### config.mk
export PLATFORM = asap7
export DESIGN_NAME = core_stream_serializer
export DESIGN_NICKNAME = d
export VERILOG_FILES = /design/src/rtl/doppio_pkg.sv /design/src/rtl/gap_timer.sv /design/src/rtl/core_stream_serializer.sv
export SDC_FILE = /design/constraint.sdc
export NUM_CORES = 1
export LEC_CHECK = 0
export BUFFER_PORTS_ARGS = -buffer_cell BUFx4_ASAP7_75t_R
export CAP_MARGIN = 20
export CORE_MARGIN = 1
export CORE_UTILIZATION = 52
export CORNER = TC
export DETAILED_ROUTE_END_ITERATION = 10
export PLACE_DENSITY = 0.73
export SLEW_MARGIN = 0
export SYNTH_ARGS = -nofsm -noshare
export SYNTH_HDL_FRONTEND = slang
export SYNTH_SLANG_ARGS = --single-unit
### constraint.sdc
# times in ps, capacitances in fF
create_clock -name clk -period 530 [get_ports clk]
set_input_delay 79.5 -clock clk [delete_from_list [all_inputs] [get_ports clk]]
set_output_delay 79.5 -clock clk [all_outputs]
set_load 1 [all_outputs]
### src/rtl/doppio_pkg.sv
// Items shared between the Doppio aggregator and the core stream serializer:
// lane geometry, lane/bit tag types and the serializer state encoding.
package doppio_pkg;

  localparam int unsigned NumCores  = 4;
  localparam int unsigned CoreWidth = 64;

  typedef logic [$clog2(NumCores)-1:0]  core_id_t;
  typedef logic [$clog2(CoreWidth)-1:0] bit_idx_t;

  typedef enum logic [2:0] {
    StIdle,
    StLoad,
    StSend,
    StGap,
    StFin
  } ser_state_e;

endpackage

### src/rtl/gap_timer.sv
// Loadable down-counter that paces the idle gap between serial bit transfers.
// expire is high while the count sits at 1, i.e. on the final gap cycle.
module gap_timer #(
  parameter int unsigned W = 8
) (
  input  logic         clk,
  input  logic         rst_n,
  input  logic         load,
  input  logic [W-1:0] load_val,
  input  logic         en,
  output logic         expire
);

  logic [W-1:0] cnt_q;

  always_ff @(posedge clk or negedge rst_n) begin
    if (!rst_n) begin
      cnt_q <= '0;
    end else if (load) begin
      cnt_q <= load_val;
    end else if (en && (cnt_q != '0)) begin
      cnt_q <= cnt_q - 1'b1;
    end
  end

  assign expire = (cnt_q == W'(1));

endmodule

### src/rtl/core_stream_serializer.sv
// Snapshots the aggregator's parallel core lanes on START and streams them out one
// tagged bit at a time over valid/ready, with a programmable idle gap between bits.
module core_stream_serializer
  import doppio_pkg::*;
#(
  parameter int unsigned NUM_CORES = NumCores,
  parameter int unsigned WIDTH     = CoreWidth,
  parameter int unsigned GAP_W     = 8
) (
  input  logic                         clk,
  input  logic                         rst_n,
  input  logic                         start,
  input  logic [GAP_W-1:0]             tick_div,
  input  logic [WIDTH-1:0]             bin_in [NUM_CORES],
  output logic                         bit_out,
  output logic                         bit_valid,
  input  logic                         bit_ready,
  output logic [$clog2(NUM_CORES)-1:0] core_id,
  output logic [$clog2(WIDTH)-1:0]     bit_idx,
  output logic                         frame_start,
  output logic                         busy,
  output logic                         done
);

  localparam int unsigned CW = $clog2(NUM_CORES);
  localparam int unsigned IW = $clog2(WIDTH);
  localparam logic [CW-1:0] CoreLast = CW'(NUM_CORES - 1);
  localparam logic [IW-1:0] IdxLast  = IW'(WIDTH - 1);

  ser_state_e       state_q;
  logic [WIDTH-1:0] shadow_q [NUM_CORES];
  logic [CW-1:0]    core_q;
  logic [IW-1:0]    idx_q;
  logic             bit_q, valid_q, fs_q, busy_q, done_q;

  logic          last_bit, gap_load, gap_en, gap_expire;
  logic [CW-1:0] core_nxt;
  logic [IW-1:0] idx_nxt;

  assign last_bit = (core_q == CoreLast) && (idx_q == IdxLast);
  assign gap_load = (state_q == StSend) && bit_ready && !last_bit && (tick_div != '0);
  assign gap_en   = (state_q == StGap);

  // Position of the bit after the one currently presented; unused on the last bit.
  always_comb begin
    core_nxt = core_q;
    idx_nxt  = idx_q + 1'b1;
    if (idx_q == IdxLast) begin
      core_nxt = core_q + 1'b1;
      idx_nxt  = '0;
    end
  end

  gap_timer #(
    .W(GAP_W)
  ) u_gap_timer (
    .clk      (clk),
    .rst_n    (rst_n),
    .load     (gap_load),
    .load_val (tick_div),
    .en       (gap_en),
    .expire   (gap_expire)
  );

  always_ff @(posedge clk or negedge rst_n) begin
    if (!rst_n) begin
      state_q  <= StIdle;
      shadow_q <= '{default: '0};
      core_q   <= '0;
      idx_q    <= '0;
      bit_q    <= 1'b0;
      valid_q  <= 1'b0;
      fs_q     <= 1'b0;
      busy_q   <= 1'b0;
      done_q   <= 1'b0;
    end else begin
      unique case (state_q)
        StIdle: begin
          if (start) begin
            state_q <= StLoad;
            busy_q  <= 1'b1;
          end
        end
        StLoad: begin
          shadow_q <= bin_in;
          core_q   <= '0;
          idx_q    <= '0;
          bit_q    <= bin_in[0][0];
          valid_q  <= 1'b1;
          fs_q     <= 1'b1;
          state_q  <= StSend;
        end
        StSend: begin
          // Without bit_ready nothing changes, so every output holds.
          if (bit_ready) begin
            valid_q <= 1'b0;
            fs_q    <= 1'b0;
            if (last_bit) begin
              state_q <= StFin;
              done_q  <= 1'b1;
              core_q  <= '0;
              idx_q   <= '0;
              bit_q   <= 1'b0;
            end else begin
              core_q <= core_nxt;
              idx_q  <= idx_nxt;
              bit_q  <= shadow_q[core_nxt][idx_nxt];
              if (tick_div == '0) begin
                valid_q <= 1'b1;
                fs_q    <= (idx_nxt == '0);
              end else begin
                state_q <= StGap;
              end
            end
          end
        end
        StGap: begin
          if (gap_expire) begin
            state_q <= StSend;
            valid_q <= 1'b1;
            fs_q    <= (idx_q == '0);
          end
        end
        StFin: begin
          done_q  <= 1'b0;
          busy_q  <= 1'b0;
          state_q <= StIdle;
        end
        default: state_q <= StIdle;
      endcase
    end
  end

  assign bit_out     = bit_q;
  assign bit_valid   = valid_q;
  assign core_id     = core_q;
  assign bit_idx     = idx_q;
  assign frame_start = fs_q;
  assign busy        = busy_q;
  assign done        = done_q;

endmodule

-- Yosys cells after proc, flatten, opt, wreduce, memory -nomap -nowiden
Cells that the tools add are included.
- reduce and logical (&&, ||, !) cells: 22
- equal/unequal tests: 12
- mux-type cells: 39
- $lt $le $gt $ge: 2
- add/sub/neg operators: 3
- div/mod/pow operators: 0
- bitwise operators: 1
- shifts and indexed selects: 0
- multiply operators: 0
- operator list (kind ; count):
    $bmux W64 S2 ; 1
    $mux W64 ; 2
    $mux W6 ; 3
    $mux W8 ; 2
    $reduce_bool A8 Y1 ; 2
    $mux W3 ; 5
    $mux W1 ; 14
    $logic_not A6 Y1 ; 2
    $pmux W3 S4 ; 1
    $pmux W6 S2 ; 1
    $eq A8 B1 Y1 const B ; 1
    $logic_not A8 Y1 ; 1
    $ne A2 B2 Y1 const B ; 4
    $reduce_bool A2 Y1 ; 4
    $sub A8 B1 Y8 const B ; 1
    $lt A6 B7 Y1 const B ; 1
    $add A6 B1 Y6 const B ; 1
    $bmux W1 S6 ; 1
    $eq A3 B2 Y1 const B ; 2
    $eq A6 B6 Y1 const B ; 1
    $mux W2 ; 3
    $pmux W1 S2 ; 3
    $pmux W1 S3 ; 2
    $reduce_and A3 Y1 ; 2
    other kinds (14) ; 19
- ROM bits: 0
- register bits after elaboration: 280
- bits in writable memories: 0
- word-level logic and storage cells: 92
- bits of input ports: 268
- memories: 0
- latch bits: 0

-- Depth between registers and ports, before layout
Gate-level depths: netlist (run 1).
- depth after elaboration: 11
- depth in mapped cells: 13
- depth with buffers taken out: 9

-- By module
Synthesis (run 1) repeated with hierarchy kept, for this count alone.
- cells, all modules: 1473
- area total of the unflattened synthesis: 215.026 sq um
- by module, submodules not included (module ; cells each ; instances ; area an instance (sq um)):
    core_stream_serializer ; 1415 ; 1 ; 206.876
    gap_timer ; 58 ; 1 ; 8.150

-- Worst setup path before layout (run 1)
OpenSTA, ideal clock, no wires.
- path type: flip-flop to flip-flop
- from: register idx_q[1], in the netlist bit_idx[1]
- to: register bit_q, in the netlist bit_out
- stages on the path, launching flop included: 13
- buffers on the path: 4
- library setup time: 19.0 ps
- period minus slack after synthesis: 437.4 ps
- setup slack: 92.6 ps
- arrival: 418.4 ps
- data required time: 511.0 ps
- cells stage by stage: DFFASRHQNx1 > BUFx3 > OR4x1 > BUFx6f > OR3x2 > BUFx3 > BUFx2 > AO21x1 > OA211x2 > AO221x1 > OA221x2 > AOI211x1 > OA31x2
- word-level cells in the longest chain between the ends: 11
- ends and longest elaborated chain (what ; RTL line ; source):
    start, declared ; core_stream_serializer.sv:33 ; logic [IW-1:0] idx_q;
    start signal, assigned ; core_stream_serializer.sv:106 ; idx_q <= idx_nxt;
    $eq A6 B6 Y1 ; core_stream_serializer.sv:40, core_stream_serializer.sv:48 ;
    $mux W2 ; core_stream_serializer.sv:48 ; if (idx_q == IdxLast) begin
    $not A2 Y3 (not written as such) ; core_stream_serializer.sv:107 ; bit_q <= shadow_q[core_nxt][idx_nxt];
    $bmux W64 S2 ; core_stream_serializer.sv:107 ;
    $mux W64 (not written as such) (2 in series) ; core_stream_serializer.sv:107 ;
    $bmux W1 S6 ; core_stream_serializer.sv:107 ;
    $mux W1 (not written as such) ; core_stream_serializer.sv:107 ;
    $mux W1 (*) ; core_stream_serializer.sv:98 ; if (last_bit) begin
    $mux W1 (*) ; core_stream_serializer.sv:95 ; if (bit_ready) begin
    $pmux W1 S2 (*) ; core_stream_serializer.sv:77 ; unique case (state_q)
    end signal, assigned ; core_stream_serializer.sv:88 ; bit_q <= bin_in[0][0];
    end signal, assigned ; core_stream_serializer.sv:107 ;
    end, declared ; core_stream_serializer.sv:34 ; logic bit_q, valid_q, fs_q, busy_q, done_q;
Mark *: on every way between the ends. The rest lies on a longest branch, timed or not. The select of a mux whose other input is x is not followed.
A chain may end at the register's enable or synchronous reset.

-- Final worst setup path (run 1)
- from: register idx_q[5], in the netlist bit_idx[5]
- to: register bit_q, in the netlist bit_out
Same word-level chain as after synthesis.

==> results of run 1 <==
metrics by stage:
step,hold WS (ps),cells,area (sq um),power (mW)
after CTS,2.34,2182,268,1.79
after global placement,60.0,2117,259,1.25
final,6.82,2291,276,1.82
after floorplan,56.2,1764,231,1.05
after detailed placement,61.6,2117,259,1.25
after global routing,0.00108,2291,276,1.87
registers in the layout (all words and copies together), names as in the netlist, 2 cells and up:
| signal | flops |
|---|---|
| state_q | 3 |
| shadow_q | 256 |
| core_id | 2 |
| u_gap_timer.cnt_q | 8 |
| bit_idx | 6 |
cell families after synthesis:
family | after synthesis
buf+inv | 157
flops | 280
compound gates | 530
simple gates | 513
xor+xnor | 4
other cells | 1
timing repair:
item                                   4_1_cts  5_1_grt
endpoints found under the hold margin        4      108
hold buffers                                 1      105
resized for setup                            0        0
setup endpoints to repair                    0        1
setup buffers                                0        3
power by group:
part	switching [mW]	internal [mW]	leakage, nW
Sequential	0.0329	0.402	40.0
Combinational	0.441	0.402	166
Clock	0.234	0.306	11.8
per-layer routing:
layer | GRT usage | routed length [um] | up-vias
M1 | - | - | 6203
M4 | 0.0473 | 899 | 264
M6 | 0 | 0 | 0
M3 | 0.287 | 3010 | 1624
M7 | 0 | 0 | -
M5 | 0.0400 | 254 | 0
M2 | 0.340 | 2090 | 9551
layout make-up:
cell class / instances / area share
tie cells: 280 / 0.0443
multi-input cells: 1048 / 0.368
well taps: 150 / 0.0158
repair buffers: 429 / 0.148
inverters: 40 / 0.00639
clock buffers: 59 / 0.0313
clock inverters: 5 / 0.00148
flip-flops and latches: 280 / 0.384
worst max-delay path, delay by kind of cell, from the launching register on:
kind,cells,cell delay [ps]
compound gates,5,187
simple gates,4,193
buf+inv,1,46
flops,1,73
worst paths after layout:
| kind | start | to | slack [ps] | depth (start not counted) |
|---|---|---|---|---|
| min in group asynchronous | rst_n | u_gap_timer.cnt_q[3] | 16 | 3 |
| worst min-delay path | bin_in[121] | shadow_q[121] | 7 | 2 |
| max in group asynchronous | rst_n | shadow_q[163] | 337 | 4 |
| worst max register to register | bit_idx[5] | bit_out | 15 | 10 |
| worst max-delay path | bit_idx[5] | bit_out | 15 | 10 |
| worst min register to register | frame_start | frame_start | 62 | 1 |
placed cells by master (no fill, tap or decap), types with 36 or more instances in the layout:
cell type    instances
AND3x1              71
AO21x1             341
OR3x1               41
INVx1               39
AO221x1             36
BUFx2              119
TIEHIx1            280
NOR2x1             253
AND2x2              75
BUFx4              284
DFFASRHQNx1        280
BUFx8               41
==> flow_summary.yaml, run 1 <==
run_status:
  outcome: "completed"
timing:
  tightest_slew_ps: 297
  slew-limit-headroom: 0.0731
  period_needed_ps: 515
  fmax_mhz: 1940
  fin_ws_ps: 15.4
  slew_violations: 0
  fin_setup_tns_ps: 0
  finalSetupViolations: 0
  clock_skew_ps: 7.32
  min_period_over_period: 0.971
  hold_viol: 0
  rsz0062_at_grt: "no"
worst_setup_path:
  crit_path_frequent_cell: "OR4x1"
  crit_type: "flip-flop to flip-flop"
  crit_chain: "OR4x1 -> BUFx3 -> OR2x2 -> AOI22x1 -> OA22x2 -> AOI211x1 -> OR4x1 -> AND5x1 -> OA221x2 -> OA31x2"
  end_kind: "flip-flop"
  slowest_stage: "OR4x1"
  cp.arrival_ps: 606
  startpoint_type: "flip-flop"
  slowest_delay_ps: 76
  critPathRequiredTime_ps: 621
  path_max_fanout: 14
drt:
  ant_nets: 0
  via_per_inst: 7.70
  vias: 17600
  routed_wirelength_um: 6250
  wl_per_cell_um: 2.73
  drt_iter0_drc: 775
  drc: 0
  drt_pass1_iterations: 4
yosys:
  syn_area_sq_um: 218
  synthAdderAreaFrac: 0
  netlist_top_cells_area: "DFFASRHQNx1 49%, AO21x1 14%, NOR2x1 10%, BUFx2 3.7%, AND2x2 3.0%"
  ys_seq_area_frac: 0.486
  synth_top_area_cell: "DFFASRHQNx1"
  ys_warn_count: 1
  synth_comb_area_leader: "compound AO/OA/AOI/OAI gates"
  netlist_top_cells_count: "341 x AO21x1, 280 x DFFASRHQNx1, 253 x NOR2x1"
  synth_top_area_share: 0.486
  ys_ff_latch: 280
  syn_avg_cell_area_sq_um: 0.147
  synth_cell_types: 39
  yosys.area_share.simple: 0.209
  synth_xor_area_frac: 0.00294
  async_reset_ff_frac: 1.00
  syn_inst: 1485
  yosysMostFrequentCell: "AO21x1"
  ys.flop_type: "DFFASRHQNx1"
  synth_compound_area_frac: 0.253
finish:
  multi_input_area_sq_um: 102
  antennaDiodeCount: 0
  final_net_count: 2383
  drive_above_1_share: 0.315
  fin_util: 0.668
  fillers: 2218
  ff_latch_area_sq_um: 106
  area_growth_pct: 26.5
floorplan:
  die_w_um: 22.5
  die_area_sq_um: 506
  ios: 281
  num_rows: 75
  core_area_sq_um: 413
  dieHeight_um: 22.5
  initial_core_util: 0.528
job:
  cap_violations: 0
place:
  hpwl_um: 4520
  gp_congestion: 0.629
  placement.io_buffers: 280
  place_ws_ps: 10.5
clock_tree:
  htree_levels: 2
  cts_tree: "done"
  clk_pin_slew_ps: 17
  cts_num_sinks: 280
  cts_buffer_depth: 3
  clock_latency_ps: 100
  cts_buffers: 36
  cts_root_buf: "BUFx4"
pwr:
  power_density_nw_per_um2: 6580
  leakagePower_nw: 218
  ir_drop_uv: 3150
grt:
  grt_pass1_wl_um: 9060
  track_usage: 0.145
  gr-total-overflow: 0
  grt_max_degree: 131
  grt_pass1_vias: 15400
worst_hold_path:
  hp-class: "primary input to flip-flop"
(Power assumes the default switching activity.)
==> run 2: changes to the inputs <==
clock period = 653 ps   (was 530 ps; I/O delays follow)
==> run 2 against run 1 <==
Against the previous run: register-to-register slack better by 69 ps; total power is 22% lower; critical path type unchanged; global-route usage hardly changed; critical path depth stayed put; largest cell class unchanged.
==> flow_summary.yaml, run 2 (synthesis results as in run 1) <==
pwr:
  leakagePower_nw: 206
  power_density_nw_per_um2: 5330
  total_power_mw: 1.42
  ir_drop_uv: 2790
finish:
  layout_common_cells: "341 x AO21x1, 284 x BUFx4, 280 x DFFASRHQNx1, 280 x TIEHIx1, 253 x NOR2x1"
  multi_input_area_sq_um: 102
  final_common_cell: "AO21x1"
  fin_cells: 2161
  ff_latch_area_sq_um: 106
  fillers: 2272
  top_register: "shadow_q"
  drive_above_1_share: 0.272
  antennaDiodeCount: 0
  largest_register_ffs: 256
  final_net_count: 2260
  area_growth_pct: 21.8
worst_hold_path:
  hp-class: "primary input to asynchronous set/reset pin"
floorplan:
  dieHeight_um: 22.5
  die_area_sq_um: 506
  ios: 281
  num_rows: 75
  initial_core_util: 0.528
  die_w_um: 22.5
  core_area_sq_um: 413
clock_tree:
  cts_root_buf: "BUFx4"
  clock_latency_ps: 98
  htree_levels: 2
  cts_buffers: 35
  cts_num_sinks: 280
  postCtsSetupRepairBufs: 0
  cts_tree: "done"
  clk_pin_slew_ps: 16
  cts_buffer_depth: 3
worst_setup_path:
  startpoint_type: "flip-flop"
  end_kind: "flip-flop"
  critPathRequiredTime_ps: 743
  cp.arrival_ps: 658
  path_max_fanout: 32
  crit_type: "flip-flop to flip-flop"
timing:
  min_period_over_period: 0.871
  clock_skew_ps: 6.24
  fmax_mhz: 1760
  fin_setup_tns_ps: 0
  whs_ps: 19.1
  tightest_slew_ps: 226
  slew_violations: 0
  rsz0062_at_grt: "no"
  finalSetupViolations: 0
  hold_viol: 0
  period_needed_ps: 569
  slew-limit-headroom: 0.295
grt:
  track_usage: 0.144
  grt_pass1_wl_um: 9060
  gr-total-overflow: 0
  grt_pass1_vias: 15400
  grt_max_degree: 117
drt:
  routed_wirelength_um: 6150
  vias: 17300
  drt_pass1_iterations: 6
  via_per_inst: 8.01
  drc: 0
  ant_nets: 0
  wl_per_cell_um: 2.84
  drt_iter0_drc: 775
place:
  hpwl_um: 4500
  gp_congestion: 0.624
  placement.io_buffers: 280
  place_inst: 2104
job:
  cap_violations: 0
run_status:
  outcome: "completed"
-- run 2: cell count changes in the layout (fill, tap and decap cells not counted), sizes merged --
cell / previous run / this run
INV: 45 / 41
NAND2: 29 / 28
BUF: 488 / 363
-- run 2: routing by layer --
| layer | wire length, um | vias to the layer above | GRT usage |
|---|---|---|---|
| M7 | 6 | - | 0.00133 |
| M3 | 2890 | 1682 | 0.281 |
| M1 | - | 5949 | - |
| M4 | 935 | 255 | 0.0449 |
| M2 | 2050 | 9422 | 0.344 |
| M6 | 0 | 2 | 0 |
| M5 | 268 | 6 | 0.0417 |
-- run 2: area by class of cell --
class                      count  share of cell area
sequential                   280               0.399
multi-input combinational   1047               0.382
timing repair buffer         308               0.119
tie                          280              0.0461
clock buffer                  55              0.0302
tap                          150              0.0165
inverter                      40             0.00664
clock inverter                 1            0.000274
-- run 2: path summary, 6_finish.rpt --
check                            start                    to  slack, ps  cells after the start
hold reg to reg            frame_start           frame_start         60                      1
min in group clk           bin_in[245]         shadow_q[245]         27                      2
setup reg to reg            bit_idx[3]               bit_out         84                     10
max in group asynchronous        rst_n          shadow_q[37]        438                      3
setup / recovery            bit_idx[3]               bit_out         84                     10
hold / removal                   rst_n  u_gap_timer.cnt_q[3]         19                      2
-- run 2: critical path, stage by stage, from the launching register on --
cell and delay [ps]:
DFFASRHQNx1 56, BUFx3 31, OR3x1 71, OR3x2 77, NAND2x2 79, AOI211x1 44, OR4x1 43, OR4x1 37
OA211x2 39, OA221x2 39, OA31x2 24
-- run 2: what timing repair did --
item | CTS | global route
gates resized for setup | 0 | 0
endpoints found under the setup margin | 0 | 0
endpoints found under the hold margin | 0 | 3
hold buffers | 0 | 1
-- run 2: per-stage QoR --
step	util	cell area, sq um	setup slack [ps]
after floorplan	-	231	216
after global placement	0.623	258	115
after detailed placement	0.623	258	105
after CTS	0.643	266	99.8
after global routing	0.643	266	76.6
final	0.643	266	84.2
-- run 2: report_power, final --
part	internal, mW	total, mW	switching [mW]
Sequential	0.326	0.352	0.0252
Combinational	0.308	0.656	0.348
Clock	0.228	0.408	0.180
Total	0.862	1.42	0.554
==> run 3: changes to the inputs <==
CELL_PAD_IN_SITES_DETAIL_PLACEMENT = 0   (was unset)
CELL_PAD_IN_SITES_GLOBAL_PLACEMENT = 2   (was unset)
CORE_UTILIZATION = 42   (was 52)
PLACE_DENSITY = 0.85   (was 0.73)
SKIP_CTS_REPAIR_TIMING = 1   (was unset)
==> run 3 against run 2 <==
Against the previous run: clock skew rose by 3.3 ps; sequential cell count unchanged; clock power is 5.1% lower; core utilization decreased by 13 points; hold slack worse by 1.8 ps; critical path type unchanged.
==> flow_summary.yaml, run 3 (synthesis results as in run 1) <==
clock_tree:
  htree_levels: 1
  cts_tree: "done"
  cts_root_buf: "BUFx8"
  clock_latency_ps: 92
  cts_buffers: 17
  clk_pin_slew_ps: 16
  cts_num_sinks: 280
  cts_buffer_depth: 3
finish:
  final_common_cell: "AO21x1"
  layout_common_cells: "341 x AO21x1, 280 x DFFASRHQNx1, 280 x TIEHIx1, 279 x BUFx4, 253 x NOR2x1"
  top_register: "shadow_q"
  fillers: 2765
  antennaDiodeCount: 0
  largest_register_ffs: 256
  final_net_count: 2242
  area_growth_pct: 21.5
  drive_above_1_share: 0.262
pwr:
  total_power_mw: 1.40
  leakagePower_nw: 206
  ir_drop_uv: 2500
  power_density_nw_per_um2: 5280
timing:
  slew-limit-headroom: 0.241
  hold_viol: 0
  tightest_slew_ps: 243
  min_period_over_period: 0.837
  fmax_mhz: 1830
  slew_violations: 0
  fin_setup_tns_ps: 0
  clock_skew_ps: 9.52
  rsz0062_at_grt: "no"
  period_needed_ps: 546
  finalSetupViolations: 0
grt:
  grt_pass1_wl_um: 9330
  track_usage: 0.123
  gr-total-overflow: 0
  grt_pass1_vias: 15100
  grt_max_degree: 124
drt:
  vias: 16900
  wl_per_cell_um: 2.99
  dr_wl_m3_um: 3080
  routed_wirelength_um: 6440
  wl_m4_um: 709
  drt_pass1_iterations: 4
  wl_m2_um: 2420
  ant_nets: 0
  drc: 0
  via_per_inst: 7.85
  drt_iter0_drc: 621
worst_setup_path:
  r2r_start: "bit_idx[4]"
  reg2reg_slack_ps: 107
  r2r_end: "bit_out"
  critPathRequiredTime_ps: 723
  setup.worst_path.start: "bit_idx[4]"
  crit_type: "flip-flop to flip-flop"
  startpoint_type: "flip-flop"
  worst-r2r-cell-count: 10
  cp-endpoint: "bit_out"
  cp.arrival_ps: 616
  end_kind: "flip-flop"
  path_max_fanout: 20
floorplan:
  initial_core_util: 0.423
  core_area_sq_um: 516
  num_rows: 84
  dieHeight_um: 24.8
  die_area_sq_um: 615
  die_w_um: 24.8
  ios: 281
worst_hold_path:
  hp-class: "primary input to asynchronous set/reset pin"
place:
  gp_congestion: 0.608
  hpwl_um: 4720
  placement.io_buffers: 280
job:
  cap_violations: 0
run_status:
  outcome: "completed"
## run 3: changes by cell type in the layout (fill, tap and decap cells not counted), sizes merged
| cell | delta |
|---|---|
| INV | +2 |
| CKINVDC | +1 |
| BUF | -30 |
## run 3: worst min path at each step
stage | slack [ps] | from | to
2_1_floorplan | 56 | frame_start | frame_start
5_1_grt | 15 | rst_n | shadow_q[141]
6_report | 17 | rst_n | shadow_q[143]
3_5_place_dp | 60 | frame_start | frame_start
3_3_place_gp | 61 | frame_start | frame_start
4_1_cts | 24 | rst_n | shadow_q[141]
## run 3: layout make-up
class | count | area, sq um | area share
inverters | 40 | 1.76 | 0.00665
tie cells | 280 | 12.2 | 0.0462
well taps | 168 | 4.90 | 0.0185
clock buffers | 25 | 6.33 | 0.0239
clock inverters | 4 | 0.642 | 0.00242
flip-flops and latches | 280 | 106 | 0.400
multi-input cells | 1047 | 102 | 0.384
repair buffers | 308 | 31.4 | 0.119
## run 3: metal layers
metal  share of wire  vias to the layer above  global-route usage
M7                 0                        -                   0
M2              0.38                     9492               0.300
M5             0.036                        2              0.0260
M6           0.00016                        0                   0
M3              0.48                     1291               0.247
M4              0.11                      213              0.0309
M1                 -                     5904                   -
## run 3: through the flow
| stage | area, sq um | setup slack (ps) | util | hold slack [ps] | std cells |
|---|---|---|---|---|---|
| 3_5_place_dp | 258 | 121 | 0.501 | 60.1 | 2123 |
| 6_report | 265 | 107 | 0.514 | 17.3 | 2152 |
| 2_1_floorplan | 231 | 216 | - | 56.2 | 1764 |
| 5_1_grt | 265 | 96.1 | 0.514 | 15.2 | 2152 |
| 4_1_cts | 265 | 118 | 0.514 | 24.3 | 2152 |
| 3_3_place_gp | 258 | 130 | 0.501 | 60.9 | 2123 |
## run 3: power by group
| part | switching, mW | internal [mW] | total (mW) | leakage, nW |
|---|---|---|---|---|
| registers | 0.0250 | 0.326 | 0.351 | 40.0 |
| clock network | 0.181 | 0.206 | 0.387 | 10.3 |
| logic | 0.355 | 0.308 | 0.663 | 156 |
| total | 0.561 | 0.839 | 1.40 | 206 |
## run 3: critical path, stage by stage, from the launching register on
cell	delay, ps
DFFASRHQNx1	77
OR4x1	54
BUFx3	40
NOR2x1	84
AOI22x1	85
OA22x2	49
AOI211x1	15
OR4x1	22
AND5x1	41
OA221x2	24
OA31x2	25
